--- config.mk ---
export PLATFORM = asap7
export DESIGN_NAME = arbiter_round_robin_held
export DESIGN_NICKNAME = d
export VERILOG_FILES = /design/src/rtl/arbiter_round_robin_held.sv
export SDC_FILE = /design/constraint.sdc
export NUM_CORES = 1
export LEC_CHECK = 0
export ABC_AREA = 0
export BUFFER_PORTS_ARGS = -buffer_cell BUFx2_ASAP7_75t_R
export CAP_MARGIN = 15
export CORE_MARGIN = 1
export CORE_UTILIZATION = 35
export CORNER = BC
export CTS_BUF_LIST = BUFx4_ASAP7_75t_R BUFx8_ASAP7_75t_R
export DETAILED_ROUTE_END_ITERATION = 12
export PLACE_DENSITY_LB_ADDON = 0.05
export SLEW_MARGIN = 20
export SYNTH_ARGS = -nofsm -noshare
export SYNTH_HDL_FRONTEND = slang
export SYNTH_SLANG_ARGS = --single-unit
--- constraint.sdc ---
# times in ps, capacitances in fF
create_clock -name clock -period 380 [get_ports clock]
set_input_delay 57 -clock clock [delete_from_list [all_inputs] [get_ports clock]]
set_output_delay 57 -clock clock [all_outputs]
set_load 1 [all_outputs]
--- src/rtl/arbiter_round_robin_held.sv ---
// Round-robin arbiter with grant hold: an owner keeps its grant while it
// requests, optionally preempted after HOLD_LIMIT consecutive cycles when
// another requester is waiting. All outputs come straight from flops.
module arbiter_round_robin_held #(
    parameter int unsigned WORD_WIDTH = 4,
    parameter int unsigned HOLD_LIMIT = 0,
    localparam int unsigned IDX_WIDTH = (WORD_WIDTH > 1) ? $clog2(WORD_WIDTH) : 1,
    localparam int unsigned CNT_WIDTH = ($clog2(HOLD_LIMIT + 1) > 1) ? $clog2(HOLD_LIMIT + 1) : 1
) (
    input  logic                  clock,
    input  logic                  clear_n,
    input  logic [WORD_WIDTH-1:0] requests,
    output logic [WORD_WIDTH-1:0] grant,
    output logic                  grant_valid,
    output logic [IDX_WIDTH-1:0]  grant_index,
    output logic                  preempt
);

    localparam logic [0:0] ST_IDLE  = 1'b0;
    localparam logic [0:0] ST_OWNED = 1'b1;

    localparam int unsigned         LIMIT_M1 = (HOLD_LIMIT > 0) ? HOLD_LIMIT - 1 : 0;
    localparam logic [IDX_WIDTH-1:0] LAST_IDX = IDX_WIDTH'(WORD_WIDTH - 1);
    localparam logic [CNT_WIDTH-1:0] CNT_TOP  = CNT_WIDTH'(LIMIT_M1);

    logic [0:0]            state_q, state_d;
    logic [WORD_WIDTH-1:0] grant_q, grant_d;
    logic [IDX_WIDTH-1:0]  ptr_q, ptr_d;
    logic [IDX_WIDTH-1:0]  idx_q, idx_d;
    logic [CNT_WIDTH-1:0]  cnt_q, cnt_d;
    logic                  preempt_q, preempt_d;

    logic [WORD_WIDTH-1:0] sel_c;
    logic [WORD_WIDTH-1:0] others_c;
    logic                  owner_req_c;
    logic                  take_c;

    // Lowest set bit of v as a one-hot vector (zero in, zero out).
    function automatic logic [WORD_WIDTH-1:0] lowest(input logic [WORD_WIDTH-1:0] v);
        logic [WORD_WIDTH-1:0] r;
        logic                  found;
        r     = '0;
        found = 1'b0;
        for (int unsigned i = 0; i < WORD_WIDTH; i++) begin
            if (v[i] && !found) begin
                r[i]  = 1'b1;
                found = 1'b1;
            end
        end
        return r;
    endfunction

    // Rotating priority: first request at or above p, else wrap to the bottom.
    function automatic logic [WORD_WIDTH-1:0] pick(input logic [WORD_WIDTH-1:0] req,
                                                   input logic [IDX_WIDTH-1:0]  p);
        logic [WORD_WIDTH-1:0] upper;
        upper = '0;
        for (int unsigned i = 0; i < WORD_WIDTH; i++) begin
            upper[i] = req[i] && (IDX_WIDTH'(i) >= p);
        end
        return (|upper) ? lowest(upper) : lowest(req);
    endfunction

    // Binary index of a one-hot vector.
    function automatic logic [IDX_WIDTH-1:0] to_index(input logic [WORD_WIDTH-1:0] oh);
        logic [IDX_WIDTH-1:0] r;
        r = '0;
        for (int unsigned i = 0; i < WORD_WIDTH; i++) begin
            if (oh[i]) r = r | IDX_WIDTH'(i);
        end
        return r;
    endfunction

    // Pointer moves one past the grantee, wrapping at the top requester.
    function automatic logic [IDX_WIDTH-1:0] next_ptr(input logic [IDX_WIDTH-1:0] idx);
        return (idx == LAST_IDX) ? '0 : idx + IDX_WIDTH'(1);
    endfunction

    // Next-state logic: arbitrate when idle/released, count or preempt when owned.
    always_comb begin
        state_d     = state_q;
        grant_d     = grant_q;
        ptr_d       = ptr_q;
        idx_d       = idx_q;
        cnt_d       = cnt_q;
        preempt_d   = 1'b0;
        sel_c       = '0;
        take_c      = 1'b0;
        owner_req_c = |(requests & grant_q);
        others_c    = requests & ~grant_q;

        if (state_q == ST_IDLE || !owner_req_c) begin
            sel_c  = pick(requests, ptr_q);
            take_c = 1'b1;
            cnt_d  = '0;
        end else if (HOLD_LIMIT == 0) begin
            cnt_d = cnt_q;
        end else if (cnt_q < CNT_TOP) begin
            cnt_d = cnt_q + CNT_WIDTH'(1);
        end else begin
            cnt_d = '0;
            if (|others_c) begin
                sel_c     = pick(others_c, ptr_q);
                take_c    = 1'b1;
                preempt_d = 1'b1;
            end
        end

        if (take_c) begin
            grant_d = sel_c;
            if (|sel_c) begin
                idx_d   = to_index(sel_c);
                ptr_d   = next_ptr(idx_d);
                state_d = ST_OWNED;
            end else begin
                state_d = ST_IDLE;
            end
        end
    end

    // State and output registers.
    always_ff @(posedge clock or negedge clear_n) begin
        if (!clear_n) begin
            state_q   <= ST_IDLE;
            grant_q   <= '0;
            ptr_q     <= '0;
            idx_q     <= '0;
            cnt_q     <= '0;
            preempt_q <= 1'b0;
        end else begin
            state_q   <= state_d;
            grant_q   <= grant_d;
            ptr_q     <= ptr_d;
            idx_q     <= idx_d;
            cnt_q     <= cnt_d;
            preempt_q <= preempt_d;
        end
    end

    assign grant       = grant_q;
    assign grant_valid = (state_q == ST_OWNED);
    assign grant_index = idx_q;
    assign preempt     = preempt_q;

endmodule

--- asap7_excerpts/config.mk ---
# Some lines of asap7/config.mk
# A value set with ?= is a default, which the design's own settings replace.
export DONT_USE_CELLS          = *x1p*_ASAP7* *xp*_ASAP7*
export DONT_USE_CELLS          += SDF* ICG*
export MIN_ROUTING_LAYER       ?= M2
export MIN_CLK_ROUTING_LAYER   ?= M4
export MAX_ROUTING_LAYER       ?= M7
--- asap7_excerpts/tech.lef ---
# Some lines of asap7/lef/asap7_tech_1x_201209.lef
LAYER M2
  TYPE ROUTING ;
  DIRECTION HORIZONTAL ;
  WIDTH 0.018 ;
  PITCH 0.045 0.036 ;
END M2
LAYER M3
  TYPE ROUTING ;
  DIRECTION VERTICAL ;
  PITCH 0.036 ;
  WIDTH 0.018 ;
END M3
LAYER M4
  TYPE ROUTING ;
  DIRECTION HORIZONTAL ;
  PITCH 0.048 ;
  WIDTH 0.024 ;
END M4
LAYER M5
  TYPE ROUTING ;
  DIRECTION VERTICAL ;
  PITCH 0.048 ;
  WIDTH 0.024 ;
END M5
LAYER M6
  TYPE ROUTING ;
  DIRECTION HORIZONTAL ;
  PITCH 0.064 ;
  WIDTH 0.032 ;
END M6
LAYER M7
  TYPE ROUTING ;
  DIRECTION VERTICAL ;
  PITCH 0.064 ;
  WIDTH 0.032 ;
  TYPE ROUTING ;
  DIRECTION VERTICAL ;
END M7
# Some lines of asap7/lef/asap7sc7p5t_28_R_1x_220121a.lef
SITE asap7sc7p5t
  CLASS CORE ;
  SIZE 0.054 BY 0.270 ;
END asap7sc7p5t
--- asap7_excerpts/setRC.tcl ---
# Some lines of asap7/setRC.tcl
# kohm/um and fF/um, for estimates until the routed wires are extracted.
set_layer_rc -layer M2 -resistance 4.62311E-02 -capacitance 1.84542E-01
set_layer_rc -layer M3 -resistance 3.63251E-02 -capacitance 1.53955E-01
set_layer_rc -layer M4 -resistance 2.03083E-02 -capacitance 1.89434E-01
set_layer_rc -layer M5 -resistance 1.93005E-02 -capacitance 1.71593E-01
set_layer_rc -layer M6 -resistance 1.18619E-02 -capacitance 1.76146E-01
set_layer_rc -layer M7 -resistance 1.25311E-02 -capacitance 1.47030E-01
set_wire_rc -signal -resistance 3.23151E-02 -capacitance 1.73323E-01
set_wire_rc -clock -resistance 5.13971E-02 -capacitance 1.44549E-01
--- asap7_excerpts/cells.lib ---
/* Parts of the Liberty data used for synthesis and timing (excerpt, values as in the source).
   Cells: for some kinds of gate, the type with the most total area after synthesis of run 1. Some
   cells of the worst setup path after synthesis of run 1 are included. Delay tables are given for
   some arcs of that path. Units and nominal conditions, the same in each file, are given once.
   Other cells, attributes and tables are omitted. */
/* asap7/lib/NLDM/asap7sc7p5t_AO_RVT_FF_nldm_211120.lib.gz */
library (asap7sc7p5t_AO_RVT_FF_nldm_211120) {
  delay_model : table_lookup;
  capacitive_load_unit (1,ff);
  leakage_power_unit : "1pW";
  time_unit : "1ps";
  voltage_unit : "1V";
  input_threshold_pct_fall : 50;
  input_threshold_pct_rise : 50;
  nom_temperature : 0;
  nom_voltage : 0.77;
  output_threshold_pct_fall : 50;
  output_threshold_pct_rise : 50;
  slew_lower_threshold_pct_fall : 10;
  slew_lower_threshold_pct_rise : 10;
  slew_upper_threshold_pct_fall : 90;
  slew_upper_threshold_pct_rise : 90;
  operating_conditions (PVT_0P77V_0C) {
    process : 1;
    temperature : 0;
    voltage : 0.77;
  }
  lu_table_template (delay_template_7x7_x1) {
    variable_1 : input_net_transition;
    variable_2 : total_output_net_capacitance;
  }
  cell (AO21x1_ASAP7_75t_R) {
    area : 0.08748;
    leakage_power () {
      value : 82.0151;
    }
    pin (Y) {
      direction : output;
      function : "(A1 * A2) + (B)";
    }
    pin (A1) {
      direction : input;
      capacitance : 0.620008;
      rise_capacitance : 0.620008;
      fall_capacitance : 0.611597;
    }
    pin (A2) {
      direction : input;
      capacitance : 0.634173;
      rise_capacitance : 0.634173;
      fall_capacitance : 0.634001;
    }
    pin (B) {
      direction : input;
      capacitance : 0.634463;
      rise_capacitance : 0.626818;
      fall_capacitance : 0.634463;
    }
  }
  cell (AOI21x1_ASAP7_75t_R) {
    area : 0.11664;
    pin (Y) {
      direction : output;
      function : "(!A1 * !B) + (!A2 * !B)";
      timing () {
        related_pin : "A2";
        timing_sense : negative_unate;
        timing_type : combinational;
        cell_rise (delay_template_7x7_x1) {
          index_1 ("5, 10, 20, 40, 80, 160, 320");
          index_2 ("0.36, 0.72, 1.44, 2.88, 5.76, 11.52, 23.04");
          values ( \
            "6.61904, 7.57595, 9.43794, 13.1391, 20.4504, 35.0378, 64.2007", \
            "7.76555, 8.77546, 10.6628, 14.3608, 21.6687, 36.3202, 65.4578", \
            "9.39493, 10.5845, 12.7651, 16.7629, 24.143, 38.7732, 67.8957", \
            "11.7534, 13.1869, 15.8286, 20.4805, 28.7235, 43.594, 72.5818", \
            "15.2158, 17.0023, 20.3459, 26.1667, 36.0269, 52.7429, 82.5106", \
            "20.6427, 22.9044, 27.1395, 34.3163, 46.5634, 66.3428, 100.886", \
            "29.273, 32.1719, 37.6842, 47.0505, 62.379, 87.3435, 128.041" \
          );
        }
      }
    }
    pin (A1) {
      direction : input;
      capacitance : 1.23979;
      rise_capacitance : 1.22328;
      fall_capacitance : 1.23979;
    }
    pin (A2) {
      direction : input;
      capacitance : 1.08977;
      rise_capacitance : 1.08884;
      fall_capacitance : 1.08977;
    }
    pin (B) {
      direction : input;
      capacitance : 1.24162;
      rise_capacitance : 1.24162;
      fall_capacitance : 1.23913;
    }
  }
}
/* asap7/lib/NLDM/asap7sc7p5t_INVBUF_RVT_FF_nldm_220122.lib.gz */
library (asap7sc7p5t_INVBUF_RVT_FF_nldm_211120) {
  lu_table_template (delay_template_7x7_x1) {
    variable_1 : input_net_transition;
    variable_2 : total_output_net_capacitance;
  }
  cell (BUFx4f_ASAP7_75t_R) {
    area : 0.11664;
    pin (Y) {
      direction : output;
      function : "A";
      timing () {
        related_pin : "A";
        timing_sense : positive_unate;
        timing_type : combinational;
        cell_fall (delay_template_7x7_x1) {
          index_1 ("5, 10, 20, 40, 80, 160, 320");
          index_2 ("2.88, 5.76, 11.52, 23.04, 46.08, 92.16, 184.32");
          values ( \
            "12.8191, 15.0062, 18.7808, 25.7411, 39.3084, 66.2967, 120.204", \
            "14.5053, 16.6978, 20.4654, 27.4395, 41.0018, 67.9863, 121.897", \
            "17.5658, 19.7144, 23.497, 30.4303, 44.0261, 70.997, 124.906", \
            "22.1217, 24.4244, 28.3201, 35.3996, 48.9658, 75.9369, 129.852", \
            "28.497, 30.9928, 35.071, 42.2038, 55.8164, 82.6524, 136.587", \
            "37.385, 40.1285, 44.4614, 51.7337, 65.3104, 92.2917, 146.166", \
            "50.1911, 53.2921, 58.1079, 65.806, 79.5884, 106.472, 160.174" \
          );
        }
      }
    }
    pin (A) {
      direction : input;
      capacitance : 1.08995;
      rise_capacitance : 1.08995;
      fall_capacitance : 1.08939;
    }
  }
}
/* asap7/lib/NLDM/asap7sc7p5t_OA_RVT_FF_nldm_211120.lib.gz */
library (asap7sc7p5t_OA_RVT_FF_nldm_211120) {
  lu_table_template (delay_template_7x7_x1) {
    variable_1 : input_net_transition;
    variable_2 : total_output_net_capacitance;
  }
  cell (OA21x2_ASAP7_75t_R) {
    area : 0.10206;
    pin (Y) {
      direction : output;
      function : "(A1 * B) + (A2 * B)";
      timing () {
        related_pin : "A1";
        timing_sense : positive_unate;
        timing_type : combinational;
        cell_rise (delay_template_7x7_x1) {
          index_1 ("5, 10, 20, 40, 80, 160, 320");
          index_2 ("1.44, 2.88, 5.76, 11.52, 23.04, 46.08, 92.16");
          values ( \
            "15.7801, 18.3333, 22.7067, 30.6648, 46.0091, 76.4574, 137.218", \
            "17.2546, 19.8084, 24.1784, 32.1385, 47.4927, 77.9388, 138.706", \
            "20.0816, 22.6091, 26.9702, 34.9336, 50.287, 80.7305, 141.501", \
            "24.225, 26.8158, 31.2289, 39.2793, 54.6635, 85.1009, 145.87", \
            "29.7245, 32.3504, 36.7253, 44.8101, 60.2376, 90.7811, 151.581", \
            "36.7667, 39.6099, 44.1351, 52.1451, 67.4722, 97.9856, 158.933", \
            "45.6464, 48.9037, 53.8097, 61.9531, 77.3175, 107.738, 168.625" \
          );
        }
      }
    }
    pin (A1) {
      direction : input;
      capacitance : 0.618357;
      rise_capacitance : 0.61012;
      fall_capacitance : 0.618357;
    }
    pin (A2) {
      direction : input;
      capacitance : 0.64849;
      rise_capacitance : 0.64849;
      fall_capacitance : 0.648421;
    }
    pin (B) {
      direction : input;
      capacitance : 0.636321;
      rise_capacitance : 0.636321;
      fall_capacitance : 0.629252;
    }
  }
}
/* asap7/lib/NLDM/asap7sc7p5t_SIMPLE_RVT_FF_nldm_211120.lib.gz */
library (asap7sc7p5t_SIMPLE_RVT_FF_nldm_250407) {
  cell (AND2x2_ASAP7_75t_R) {
    area : 0.08748;
    cell_leakage_power : 91.3895;
    leakage_power () {
      value : 91.3895;
    }
    pin (Y) {
      direction : output;
      function : "(A * B)";
    }
    pin (A) {
      direction : input;
      capacitance : 0.565527;
      rise_capacitance : 0.565527;
      fall_capacitance : 0.554236;
    }
    pin (B) {
      direction : input;
      capacitance : 0.577011;
      rise_capacitance : 0.576139;
      fall_capacitance : 0.577011;
    }
  }
}
/* asap7/lib/NLDM/asap7sc7p5t_SEQ_RVT_FF_nldm_220123.lib */
library (asap7sc7p5t_SEQ_RVT_FF_nldm_220123) {
  cell (DFFASRHQNx1_ASAP7_75t_R) {
    area : 0.37908;
    leakage_power () {
      value : 190.671;
    }
    pin (QN) {
      direction : output;
      function : "IQN";
    }
    pin (CLK) {
      direction : input;
      capacitance : 0.503152;
      rise_capacitance : 0.503152;
      fall_capacitance : 0.502958;
    }
    pin (D) {
      direction : input;
      capacitance : 0.623429;
      rise_capacitance : 0.623429;
      fall_capacitance : 0.620511;
    }
    pin (RESETN) {
      direction : input;
      capacitance : 0.802909;
      rise_capacitance : 0.802909;
      fall_capacitance : 0.800303;
    }
    pin (SETN) {
      direction : input;
      capacitance : 1.16446;
      rise_capacitance : 1.16211;
      fall_capacitance : 1.16446;
    }
    ff (IQN,IQNN) {
      clear : "!SETN";
      clocked_on : "CLK";
      next_state : "!D";
      preset : "!RESETN";
    }
  }
}
* Yosys cells after proc, flatten, opt, wreduce, memory -nomap -nowiden
Index checks and enable logic that the tools add are counted.
** Operators by class
- Multiply operators :: 0
- Divide/modulo/power cells :: 0
- Shift-type cells :: 0
- Mux-type cells :: 28
- Reductions and logical operators :: 21
- Order comparisons :: 3
- Eq/ne operators :: 1
- $add $sub $neg :: 1
- Bitwise logic cells :: 2
** Operators with widths (number)
- 1-bit 2-to-1 mux :: 21
- 4-bit OR reduction :: 3
- 2-bit 2-to-1 mux :: 5
- 1-bit logical AND :: 9
- 4-bit 2-to-1 mux :: 2
- 1-bit zero test :: 7
- 4-bit bitwise AND :: 1
- 1-bit by 2-bit greater-or-equal comparator with 1-bit output, first input constant :: 2
- 2-bit by 1-bit adder with 2-bit output, second input constant :: 1
- 2-bit equality test, second input constant :: 1
- 2-bit greater-or-equal comparator, first input constant :: 1
- 2-bit AND reduction :: 1
- 1-bit logical OR :: 1
- 1-bit NOT :: 1
** Storage, ports and cells
- Latch bits :: 0
- Memories kept :: 0
- Memory bits (read-only) :: 0
- Memory bits (writable) :: 0
- Logic and storage cells :: 60
- Input port bits :: 6
- Bits in registers :: 9
- Output and inout port bits :: 8

* Longest topological paths before layout
Gate-level depths: netlist of run 1.
- Word-level depth :: 25
- Depth in mapped cells :: 6
- Gate-level depth less buffers :: 5

* Least setup slack after synthesis of run 1
No wires, ideal clock.
- Kind :: input -> register
- From :: in requests[2]
- To :: reg ptr_q[0]
- Data required time :: 365.4 ps
- Path slack :: 213.2 ps
- Path buffers :: 1
- Stages on the path :: 6
- Arrival time :: 152.2 ps
- Library setup time :: 14.6 ps
- Cell sequence :: BUFx4f OR2x2 AO21x1 AOI21x1 OA21x2 OA21x2
** Between the ends
- Longest elaborated chain between the ends :: 14
- Elaborated cells on any way between the ends :: 33
- Classes of those cells :: 1 x add/sub; 1 x eq/ne; 17 x mux; 1 x bitwise; 13 x reduce/logical
** RTL lines
- from (decl) :: RTL line 12 : input logic [WORD_WIDTH-1:0] requests,
- 1-bit logical AND :: RTL line 59 : upper[i] = req[i] && (IDX_WIDTH'(i) >= p);
- 1-bit logical AND :: RTL line 45 : if (v[i] && !found) begin
- 1-bit 2-to-1 mux :: RTL line 45
- 1-bit 2-to-1 mux :: RTL line 92 : if (state_q == ST_IDLE || !owner_req_c) begin
- 1-bit zero test :: RTL line 45
- 1-bit logical AND :: RTL line 45
- 1-bit 2-to-1 mux :: RTL line 45
- 4-bit 2-to-1 mux :: RTL line 61 : return (|upper) ? lowest(upper) : lowest(req);
- 4-bit 2-to-1 mux :: RTL line 92
- 2-bit 2-to-1 mux :: RTL line 69 : if (oh[i]) r = r | IDX_WIDTH'(i);
- 2-bit 2-to-1 mux :: RTL line 111 : if (|sel_c) begin
- 2-bit 2-to-1 mux :: RTL line 109 : if (take_c) begin
- 2-bit by 1-bit adder with 2-bit output / 2-bit equality test (equally long branches) :: RTL line 76 : return (idx == LAST_IDX) ? '0 : idx + IDX_WIDTH'(1);
- 2-bit 2-to-1 mux :: RTL line 76
- to (signal assigned) :: RTL line 133 : ptr_q <= ptr_d;
- to (decl) :: RTL line 28 : logic [IDX_WIDTH-1:0] ptr_q, ptr_d;
Parallel ways exist; a longest one is shown, timed or not. The select of a mux whose other input is x is not followed.
A chain may end at the register's enable or synchronous reset.

* Worst setup path in the final report of run 1
- From :: reg ptr_q[0]
- To :: reg ptr_q[0]
** Between the ends
- Longest elaborated chain between the ends :: 22
- Elaborated cells on any way between the ends :: 34
- Classes of those cells :: 1 x add/sub; 3 x order compare; 1 x eq/ne; 17 x mux; 12 x reduce/logical
** RTL lines (RTL line)
- 1-bit by 2-bit greater-or-equal comparator with 1-bit output :: 59
- 1-bit logical AND :: 59
- 1-bit 2-to-1 mux :: 45
- 1-bit 2-to-1 mux :: 92
- 1-bit zero test :: 45
- 1-bit logical AND :: 45
- 1-bit 2-to-1 mux :: 45
- 1-bit 2-to-1 mux :: 92
- [... 6 more ...]
- 1-bit 2-to-1 mux :: 45
- 4-bit 2-to-1 mux (*) :: 61
- 4-bit 2-to-1 mux (*) :: 92
- 2-bit 2-to-1 mux :: 69
- 2-bit 2-to-1 mux :: 111
- 2-bit 2-to-1 mux :: 109
- 2-bit by 1-bit adder with 2-bit output / 2-bit equality test (equally long branches) :: 76
- 2-bit 2-to-1 mux :: 76
Mark *: on every way between the ends. The rest lies on a longest branch, timed or not. The select of a mux whose other input is x is not followed.

* Use of the excerpt's cells after synthesis of run 1
** Cells by type
- DFFASRHQNx1 :: number 9, area 3.412 sq um
- AO21x1 :: number 15, area 1.312 sq um
- AND2x2 :: number 6, area 0.525 sq um
- OA21x2 :: number 3, area 0.306 sq um
- AOI21x1 :: number 2, area 0.233 sq um
- BUFx4f :: number 2, area 0.233 sq um
- other types (19) :: number 33, area 2.843 sq um
- total :: number 70, area 8.865 sq um

* Slew, load and delay along the worst setup path after synthesis of run 1
No wires, ideal clock.
** Launch
- Kind :: input -> register
- Input arrival :: 57.0 ps
** Arcs
- BUFx4f :: timing arc A -> Y, edges fall -> fall, input transition 0.0 ps, output load 5.54 fF, cell delay 13.1 ps, output arrival 70.1 ps
- OR2x2 :: timing arc A -> Y, edges fall -> fall, input transition 10.2 ps, output load 2.21 fF, cell delay 19.2 ps, output arrival 89.3 ps
- AO21x1 :: timing arc A1 -> Y, edges fall -> fall, input transition 9.9 ps, output load 1.72 fF, cell delay 18.6 ps, output arrival 108.0 ps
- AOI21x1 :: timing arc A2 -> Y, edges fall -> rise, input transition 11.9 ps, output load 1.19 fF, cell delay 10.4 ps, output arrival 118.3 ps
- OA21x2 :: timing arc A1 -> Y, edges rise -> rise, input transition 13.5 ps, output load 1.73 fF, cell delay 18.8 ps, output arrival 137.1 ps
- OA21x2 :: timing arc A2 -> Y, edges rise -> rise, input transition 9.8 ps, output load 0.62 fF, cell delay 15.1 ps, output arrival 152.2 ps
** End of the path
- Arrival time :: 152.2 ps
- Data required time :: 365.3 ps
- Path slack :: 213.2 ps

==> impl_metrics.toml, run 1 <==
[outcome]
outcome = "finished clean"

[finish]
final_cell_area_um2 = 11.01
areaGrowthSynthToFinish_pct = 24.17
final_layout_size_suffix_gt1_frac = 0.3820
diodes = 0
num-nets-final = 96

[synth]
synthFlopType = "DFFASRHQNx1"
synthTopCellsByArea = "DFFASRHQNx1 38%, AO21x1 15%, AND2x2 5.9%, OAI21x1 3.9%, INVx1 3.5%"
synth_top_area_share = 0.3849
synth.distinct_cells = 25
syn_avg_cell_area_um2 = 0.1266
async_reset_ff_frac = 1.000
ys_ff_latch = 9
ys_warn_count = 1
yosys.area.top_type = "DFFASRHQNx1"
seq_area_frac_synth = 0.3849
synthTopCellsByCount = "15 x AO21x1, 9 x DFFASRHQNx1, 7 x INVx1, 6 x AND2x2, 5 x INVx2"
yosysMostFrequentCell = "AO21x1"
netlist_instances = 70
syn_area_um2 = 8.865

[clock_tree]
htreeDepth = 1
cts_tree = "done"
cts.sink_count = 9
cts_buffer_depth = 2
clkTransAtPathRegs_ps = 11
numCtsBuffers = 3
cts_hold_buf = 0
cts_setup_buffers = 0
cts_root_buf = "BUFx4"
clkLatencyLatePin_ps = 35
cts_resized = 0

[die]
die_h_um = 7.032
die_x_um = 7.032
initial_utilization = 0.3672
fp-row-count = 18
die_area_um2 = 49.45
design.core.area_um2 = 24.14
io_pins = 14

[setup_path]
r2r_cells = 5
critPathRequiredTime_ps = 403
endpoint_kind = "flop"
critPathKind = "flop to flop"
arrival_ps = 195
worstPathMaxFanout = 8
r2r_setup_slack_ps = 208
startpoint_type = "flop"

[detailed_routing]
dr.pass1.iters = 2
dr_total_vias = 640
drt_wl_total_um = 162
wl_per_cell_um = 1.296
via_per_inst = 5.120
drc = 0
ant_nets = 0
drt_iter0_markers = 4

[sta]
maxSlewHeadroom = 0.7907
rsz0062_at_grt = "false"
worst_pin_slew_ps = 66.98
drv_slew = 0
min_period_ps = 172.5
final.setup.worst_slack_ps = 207.5
setup_viol = 0
fin_setup_tns_ps = 0
max_freq_mhz = 5798
period_share = 0.4538
final_hold_viol_count = 0
finalClockSkew_ps = 0.8768

[placed_design]
pre_cts_ws_ps = 200.1
io_buffers = 12
placed_cell_area_um2 = 10.60
dp_hpwl_um = 130
place_congestion = 0.4592

[power_and_ir_drop]
leakagePower_nw = 5.038
p_per_area_mw_per_mm2 = 21770
ir_drop_mv = 5.477

[grt]
grt_max_degree = 10
grt_pass1_wl_um = 273
overflow = 0
track_usage = 0.04486
grt_pass1_vias = 603

[hold_path]
hp-class = "input pin to async pin"

[flow_run]
drv_cap = 0
report_power, final:
| group | switching, mW | internal (mW) |
|---|---|---|
| Combinational | 0.0604 | 0.0637 |
| Sequential | 0.0192 | 0.0587 |
| Clock | 0.0127 | 0.0249 |
| Total | 0.0923 | 0.147 |
routing by layer:
metal	share of wire	routed length [um]	global-route usage	vias up
M4	0.062	10	0.01169	10
M1	-	-	-	256
M2	0.43	69	0.1000	345
M7	0	0	0	-
M6	0	0	0	0
M5	0.056	9	0.03072	0
M3	0.45	73	0.08028	29
path summary, 6_finish.rpt:
kind                                                 start                          to
worst max-delay path                  ptr_q[0]$_DFFE_PN0P_        ptr_q[0]$_DFFE_PN0P_
max in group asynchronous                          clear_n        ptr_q[0]$_DFFE_PN0P_
min in group clock              grant_index[0]$_DFFE_PN0P_  grant_index[0]$_DFFE_PN0P_
worst min register to register  grant_index[0]$_DFFE_PN0P_  grant_index[0]$_DFFE_PN0P_
worst max register to register        ptr_q[0]$_DFFE_PN0P_        ptr_q[0]$_DFFE_PN0P_
worst min-delay path                               clear_n        ptr_q[1]$_DFFE_PN0P_
cells in the final DEF (no fill, tap or decap), drive strengths merged:
cell type / instances
AND4: 1
TIEHI: 9
TIELO: 1
BUF: 16
INV: 12
AOI22: 2
NOR2: 2
OR4: 1
DFFASRHQN: 9
OA21: 3
OA211: 1
OR2: 1
AOI221: 1
NAND2: 2
AND2: 6
AO21: 16
OAI21: 3
OR3: 1
AOI21: 2
critical path, stage by stage (launching register included):
cell         delay (ps)
DFFASRHQNx1          63
NAND2x1              21
AND2x2               18
OA211x2              22
OA21x2               18
OA21x2               15
cell families (layout without fill, tap and decap cells):
kind of cell,after synthesis,after routing,share of synthesized area
compound gates,28,28,0.3289
buf+inv,17,28,0.1283
simple gates,14,14,0.1480
flops,9,9,0.3849
other cells,2,10,0.009868
sequential cells by signal (all words and copies together), names as in the netlist:
name         flops
grant_index      2
ptr_q            2
grant_valid      1
grant            4
per-stage QoR:
stage | util | total power, mW | instances | hold slack, ps
after floorplan | - | 0.1857 | 78 | 36.96
after global placement | 0.4390 | 0.2038 | 121 | 38.10
after detailed placement | 0.4390 | 0.2039 | 121 | 38.42
after CTS | 0.4559 | 0.2415 | 125 | 19.87
after global routing | 0.4559 | 0.2505 | 125 | 20.01
final | 0.4559 | 0.2397 | 125 | 19.20
final cells by class:
cell class,instances,area [um2]
Tap cell,36,1.050
Sequential cell,9,3.412
Multi-Input combinational cell,42,4.228
Timing Repair Buffer,12,0.8748
Inverter,12,0.5978
Tie cell,10,0.4374
Clock buffer,4,0.4082
Fill cell,150,13.14
Power figures use the tool's default switching activity.
==> inputs of run 2 (changes only) <==
--- a/config.mk
+++ b/config.mk
@@ -5,7 +5,7 @@
 export SDC_FILE = /design/constraint.sdc
 export NUM_CORES = 1
 export LEC_CHECK = 0
-export ABC_AREA = 0
+export ABC_AREA = 1
 export BUFFER_PORTS_ARGS = -buffer_cell BUFx2_ASAP7_75t_R
 export CAP_MARGIN = 15
 export CORE_MARGIN = 1
==> constraint.sdc (replaced) <==
# times in ps, capacitances in fF
create_clock -name clock -period 177 [get_ports clock]
set_input_delay 26.55 -clock clock [delete_from_list [all_inputs] [get_ports clock]]
set_output_delay 26.55 -clock clock [all_outputs]
set_load 1 [all_outputs]
==> run 2 against run 1 <==
  * Largest cell class unchanged
  * Non-clock buffer count rose by 8
  * Clock power rose by 110%
  * Critical path type unchanged
  * Core utilization rose by 4.8 points
==> impl_metrics.toml, run 2 <==
[power_and_ir_drop]
power.total_mw = 0.5635
combinationalPowerShare = 0.554
p_per_area_mw_per_mm2 = 50130
leakagePower_nw = 5.157
switchingPower_mw = 0.2366
p_seq_frac = 0.304
p_int_mw = 0.3269
p_sw_frac = 0.4199
pwr-share-clk = 0.142
ir_drop_mv = 10.11

[synth]
syn_area_um2 = 8.442
syn_avg_cell_area_um2 = 0.1407
netlist_instances = 60
synth.distinct_cells = 19
synth_top_area_share = 0.4041
yosysMostFrequentCell = "OAI21x1"
async_reset_ff_frac = 1.000
seq_area_frac_synth = 0.4041
synthTopCellsByCount = "13 x OAI21x1, 9 x DFFASRHQNx1, 8 x NAND2x1, 5 x INVx1"
synthFlopType = "DFFASRHQNx1"
ys_ff_latch = 9
yosys.area.top_type = "DFFASRHQNx1"
ys_warn_count = 1
synthTopCellsByArea = "DFFASRHQNx1 40%, OAI21x1 18%, NAND2x1 8.3%, BUFx6f 5.2%, AOI22x1 3.5%"

[die]
die_area_um2 = 47.76
fp-row-count = 17
design.core.area_um2 = 22.31
initial_utilization = 0.3784
die_x_um = 6.911
io_pins = 14
die_h_um = 6.911

[setup_path]
r2r_setup_slack_ps = 6
critPathRequiredTime_ps = 199
startpoint_type = "flop"
startpoint = "ptr_q[1]$_DFFE_PN0P_"
worstSetupEndpoint = "ptr_q[0]$_DFFE_PN0P_"
r2r_cells = 6
timing.rr.start = "ptr_q[1]$_DFFE_PN0P_"
arrival_ps = 192
worst_r2r_endpoint = "ptr_q[0]$_DFFE_PN0P_"
worstPathMaxFanout = 5
critPathKind = "flop to flop"
endpoint_kind = "flop"

[sta]
rsz0062_at_grt = "false"
max_freq_mhz = 5860
finalClockSkew_ps = 1.118
worst_pin_slew_ps = 43.44
whs_ps = 0.6905
period_share = 0.9641
drv_slew = 0
min_period_ps = 170.6
setup_viol = 0
fin_setup_tns_ps = 0
final.setup.worst_slack_ps = 6.357
final_hold_viol_count = 0
maxSlewHeadroom = 0.8643

[detailed_routing]
drt_iter0_markers = 2
drt_wl_total_um = 138
via_per_inst = 4.705
dr_total_vias = 574
dr.pass1.iters = 2
wl_per_cell_um = 1.131
ant_nets = 0
drc = 0

[flow_run]
drv_cap = 0

[grt]
grt_max_degree = 10
grt_pass1_vias = 572
grt_pass1_wl_um = 241
overflow = 0
track_usage = 0.03990

[clock_tree]
htreeDepth = 1
cts_tree = "done"
cts_root_buf = "BUFx4"
clkTransAtPathRegs_ps = 11
cts.sink_count = 9
numCtsBuffers = 3
cts_buffer_depth = 2
clkLatencyLatePin_ps = 35

[finish]
final_layout_size_suffix_gt1_frac = 0.3750
multi_input_area_um2 = 3.966
diodes = 0
areaGrowthSynthToFinish_pct = 33.16
layout.cells.most_common_list = "13 x OAI21x1, 13 x BUFx2, 9 x DFFASRHQNx1, 9 x TIEHIx1, 8 x NAND2x1"
fill_cells = 132
seqCellArea_um2 = 3.412
largest_reg_flops = 4
num-nets-final = 95

[placed_design]
place_congestion = 0.4609
dp_hpwl_um = 119.1
pre_cts_ws_ps = 6.109
io_buffers = 12

[outcome]
outcome = "finished clean"

[hold_path]
hp-class = "input pin to async pin"
==> run 2: final cells by class <==
class	count	area share
Clock buffer	4	0.03632
Tap cell	34	0.08820
Timing Repair Buffer	20	0.1388
Tie cell	10	0.03891
Multi-Input combinational cell	36	0.3528
Inverter	9	0.04150
Sequential cell	9	0.3035
==> run 2: worst min-delay path by stage <==
stage / from / to / depth (start not counted)
2_1_floorplan: clear_n / grant[0]$_DFFE_PN0P_ / 0
6_report: clear_n / grant_index[0]$_DFFE_PN0P_ / 2
3_5_place_dp: clear_n / grant_index[0]$_DFFE_PN0P_ / 1
4_1_cts: clear_n / grant_index[0]$_DFFE_PN0P_ / 2
3_3_place_gp: clear_n / grant_index[0]$_DFFE_PN0P_ / 1
5_1_grt: clear_n / grant_index[0]$_DFFE_PN0P_ / 2
==> run 2: cells by family after synthesis <==
kind of cell,after synthesis,synth area share
other cells,2,0.01036
flops,9,0.4041
compound gates,20,0.2815
buf+inv,13,0.1157
simple gates,16,0.1883
==> run 2: worst max-delay path, stage by stage (launching register included) <==
cell and delay, ps:
DFFASRHQNx1 57, OAI21x1 29, NAND2x2 14, OAI22x1 15
OAI21x1 18, BUFx3 19, OAI21x1 5
==> run 2: layer usage <==
metal | global-route usage | up-vias | routed length, um
M3 | 0.07867 | 26 | 72
M7 | 0 | - | 0
M2 | 0.08192 | 302 | 55
M1 | - | 234 | -
M6 | 0 | 0 | 0
M5 | 0.01926 | 0 | 5
M4 | 0.01544 | 12 | 5
==> run 2: power by group through the flow <==
stage,clock network (mW),logic [mW],registers [mW]
2_1_floorplan,0,0.249,0.164
3_3_place_gp,0,0.309,0.173
3_5_place_dp,0,0.308,0.174
4_1_cts,0.0813,0.310,0.172
5_1_grt,0.0846,0.329,0.174
6_report,0.0802,0.312,0.171
==> run 2: what timing repair did <==
item,4_1_cts,5_1_grt
gates resized for setup,0,0
hold buffers,1,0
setup buffers,0,1
setup endpoints to repair,0,3
endpoints found under the hold margin,9,0
==> run 2: per-stage QoR <==
stage	util	instance area, um2	cells
2_1_floorplan	-	8.792	68
6_report	0.5039	11.24	122
5_1_grt	0.5039	11.24	122
4_1_cts	0.5000	11.15	121
3_5_place_dp	0.4784	10.67	116
3_3_place_gp	0.4784	10.67	116
==> inputs of run 3 (changes only) <==
--- a/config.mk
+++ b/config.mk
@@ -5,7 +5,6 @@
 export SDC_FILE = /design/constraint.sdc
 export NUM_CORES = 1
 export LEC_CHECK = 0
-export ABC_AREA = 1
 export BUFFER_PORTS_ARGS = -buffer_cell BUFx2_ASAP7_75t_R
 export CAP_MARGIN = 15
 export CORE_MARGIN = 1
==> run 3 against run 2 <==
  * Non-clock buffer count shrank 6
  * Combinational power is 8.3% lower
  * Die area increased by 3.5%
  * Register-to-register slack better by 3 ps
  * Clock-buffer cell count unchanged
  * Global-route usage increased by 0.66 points
==> impl_metrics.toml, run 3 (same netlist as run 1, synthesis figures left out) <==
[outcome]
outcome = "finished clean"

[detailed_routing]
drt_wl_total_um = 161
drt_iter0_markers = 18
ant_nets = 0
dr_total_vias = 637
drc = 0
drt-m2-wl_um = 62
via_per_inst = 5.016
top_layer_used = "M5"
wl_m4_um = 14
dr.pass1.iters = 3
m3_length_um = 77
wl_per_cell_um = 1.268

[power_and_ir_drop]
ir_drop_mv = 11.85
leakagePower_nw = 5.150
p_per_area_mw_per_mm2 = 46630
power.total_mw = 0.5208

[clock_tree]
htreeDepth = 1
clkTransAtPathRegs_ps = 11
cts_resized = 0
clkLatencyLatePin_ps = 35
cts_root_buf = "BUFx4"
numCtsBuffers = 3
cts_buffer_depth = 2
cts_tree = "done"
cts.sink_count = 9

[setup_path]
cp_top_family = "flip-flops"
crit_top_cell = "OA21x2"
endpoint_kind = "flop"
timing.rr.start = "ptr_q[0]$_DFFE_PN0P_"
worst_r2r_endpoint = "ptr_q[0]$_DFFE_PN0P_"
critPathKind = "flop to flop"
critPathRequiredTime_ps = 200
startpoint_type = "flop"
worstPathMaxFanout = 8
critPathBufInv = 0
path_cells = "NAND2x1 > AND2x2 > OA211x2 > OA21x2 > OA21x2"
arrival_ps = 191
cp_slowest_stage_delay_ps = 61
r2r_setup_slack_ps = 9
r2r_cells = 5
slowest_stage = "DFFASRHQNx1"

[sta]
worst_pin_slew_ps = 53.62
final.setup.worst_slack_ps = 9.008
maxSlewHeadroom = 0.8324
period_share = 0.9491
setup_viol = 0
drv_slew = 0
max_freq_mhz = 5953
fin_setup_tns_ps = 0
final_hold_viol_count = 0
finalClockSkew_ps = 1.134
rsz0062_at_grt = "false"
min_period_ps = 168.0

[grt]
grt_pass1_vias = 637
grt_pass1_wl_um = 286
overflow = 0
track_usage = 0.04646
grt_max_degree = 10

[die]
die_h_um = 7.032
die_area_um2 = 49.45
io_pins = 14
design.core.area_um2 = 24.14
fp-row-count = 18
die_x_um = 7.032
initial_utilization = 0.3672

[placed_design]
dp_hpwl_um = 128.3
place_congestion = 0.4736
place_inst = 122
pre_cts_ws_ps = 10.43
io_buffers = 12

[flow_run]
drv_cap = 0

[finish]
layout_commonest_cell = "AO21x1"
diodes = 0
instances_no_fill = 127
num-nets-final = 98
areaGrowthSynthToFinish_pct = 25.98
final_layout_size_suffix_gt1_frac = 0.3956
largest_reg_flops = 4
layout.cells.most_common_list = "15 x AO21x1, 13 x BUFx2, 9 x DFFASRHQNx1, 9 x TIEHIx1, 7 x INVx1"

[hold_path]
hp-class = "input pin to async pin"
run 3: layer usage:
| layer | GRT usage | vias up |
|---|---|---|
| M5 | 0.02816 | 0 |
| M4 | 0.01419 | 6 |
| M7 | 0 | - |
| M3 | 0.08542 | 29 |
| M6 | 0 | 0 |
| M2 | 0.1021 | 342 |
| M1 | - | 260 |
run 3: worst max path at each step:
stage,startpoint,end,slack (ps),depth (start not counted)
after floorplan,ptr_q[1]$_DFFE_PN0P_,ptr_q[0]$_DFFE_PN0P_,27,6
after global placement,ptr_q[0]$_DFFE_PN0P_,ptr_q[0]$_DFFE_PN0P_,11,5
after detailed placement,ptr_q[0]$_DFFE_PN0P_,ptr_q[0]$_DFFE_PN0P_,10,5
after CTS,ptr_q[0]$_DFFE_PN0P_,ptr_q[0]$_DFFE_PN0P_,9,5
after global routing,ptr_q[0]$_DFFE_PN0P_,ptr_q[0]$_DFFE_PN0P_,4,5
final,ptr_q[0]$_DFFE_PN0P_,ptr_q[0]$_DFFE_PN0P_,9,5
run 3: final cells by class:
cell class / instances / area (um2)
sequential: 9 / 3.412
inverter: 12 / 0.5978
multi-input combinational: 42 / 4.228
clock buffer: 4 / 0.4082
timing repair buffer: 14 / 1.035
tie: 10 / 0.4374
tap: 36 / 1.050
fill: 145 / 12.98
run 3: per-stage QoR:
| stage | hold WS [ps] | utilization | area (um2) |
|---|---|---|---|
| 3_3_place_gp | 31.38 | 0.4426 | 10.69 |
| 6_report | 1.094 | 0.4626 | 11.17 |
| 5_1_grt | 1.890 | 0.4626 | 11.17 |
| 3_5_place_dp | 31.32 | 0.4426 | 10.69 |
| 2_1_floorplan | 9.647 | - | 9.215 |
| 4_1_cts | 1.752 | 0.4626 | 11.17 |
run 3: worst reg2reg max path, delay by kind of cell, from the launching register on:
kind / cells / stage delay (ps)
DFF: 1 / 61
AOI/OAI and AO/OA: 3 / 55
and+or+nand+nor: 2 / 39
run 3: timing repair:
action	CTS	global route
hold buffers	1	0
endpoints found under the hold margin	9	0
setup buffers	0	0
run 3: power breakdown:
group / switching (mW) / internal [mW] / leakage [nW]
logic: 0.144 / 0.142 / 3.81
registers: 0.0263 / 0.126 / 1.04
clock network: 0.0288 / 0.0536 / 0.304
total: 0.199 / 0.321 / 5.15
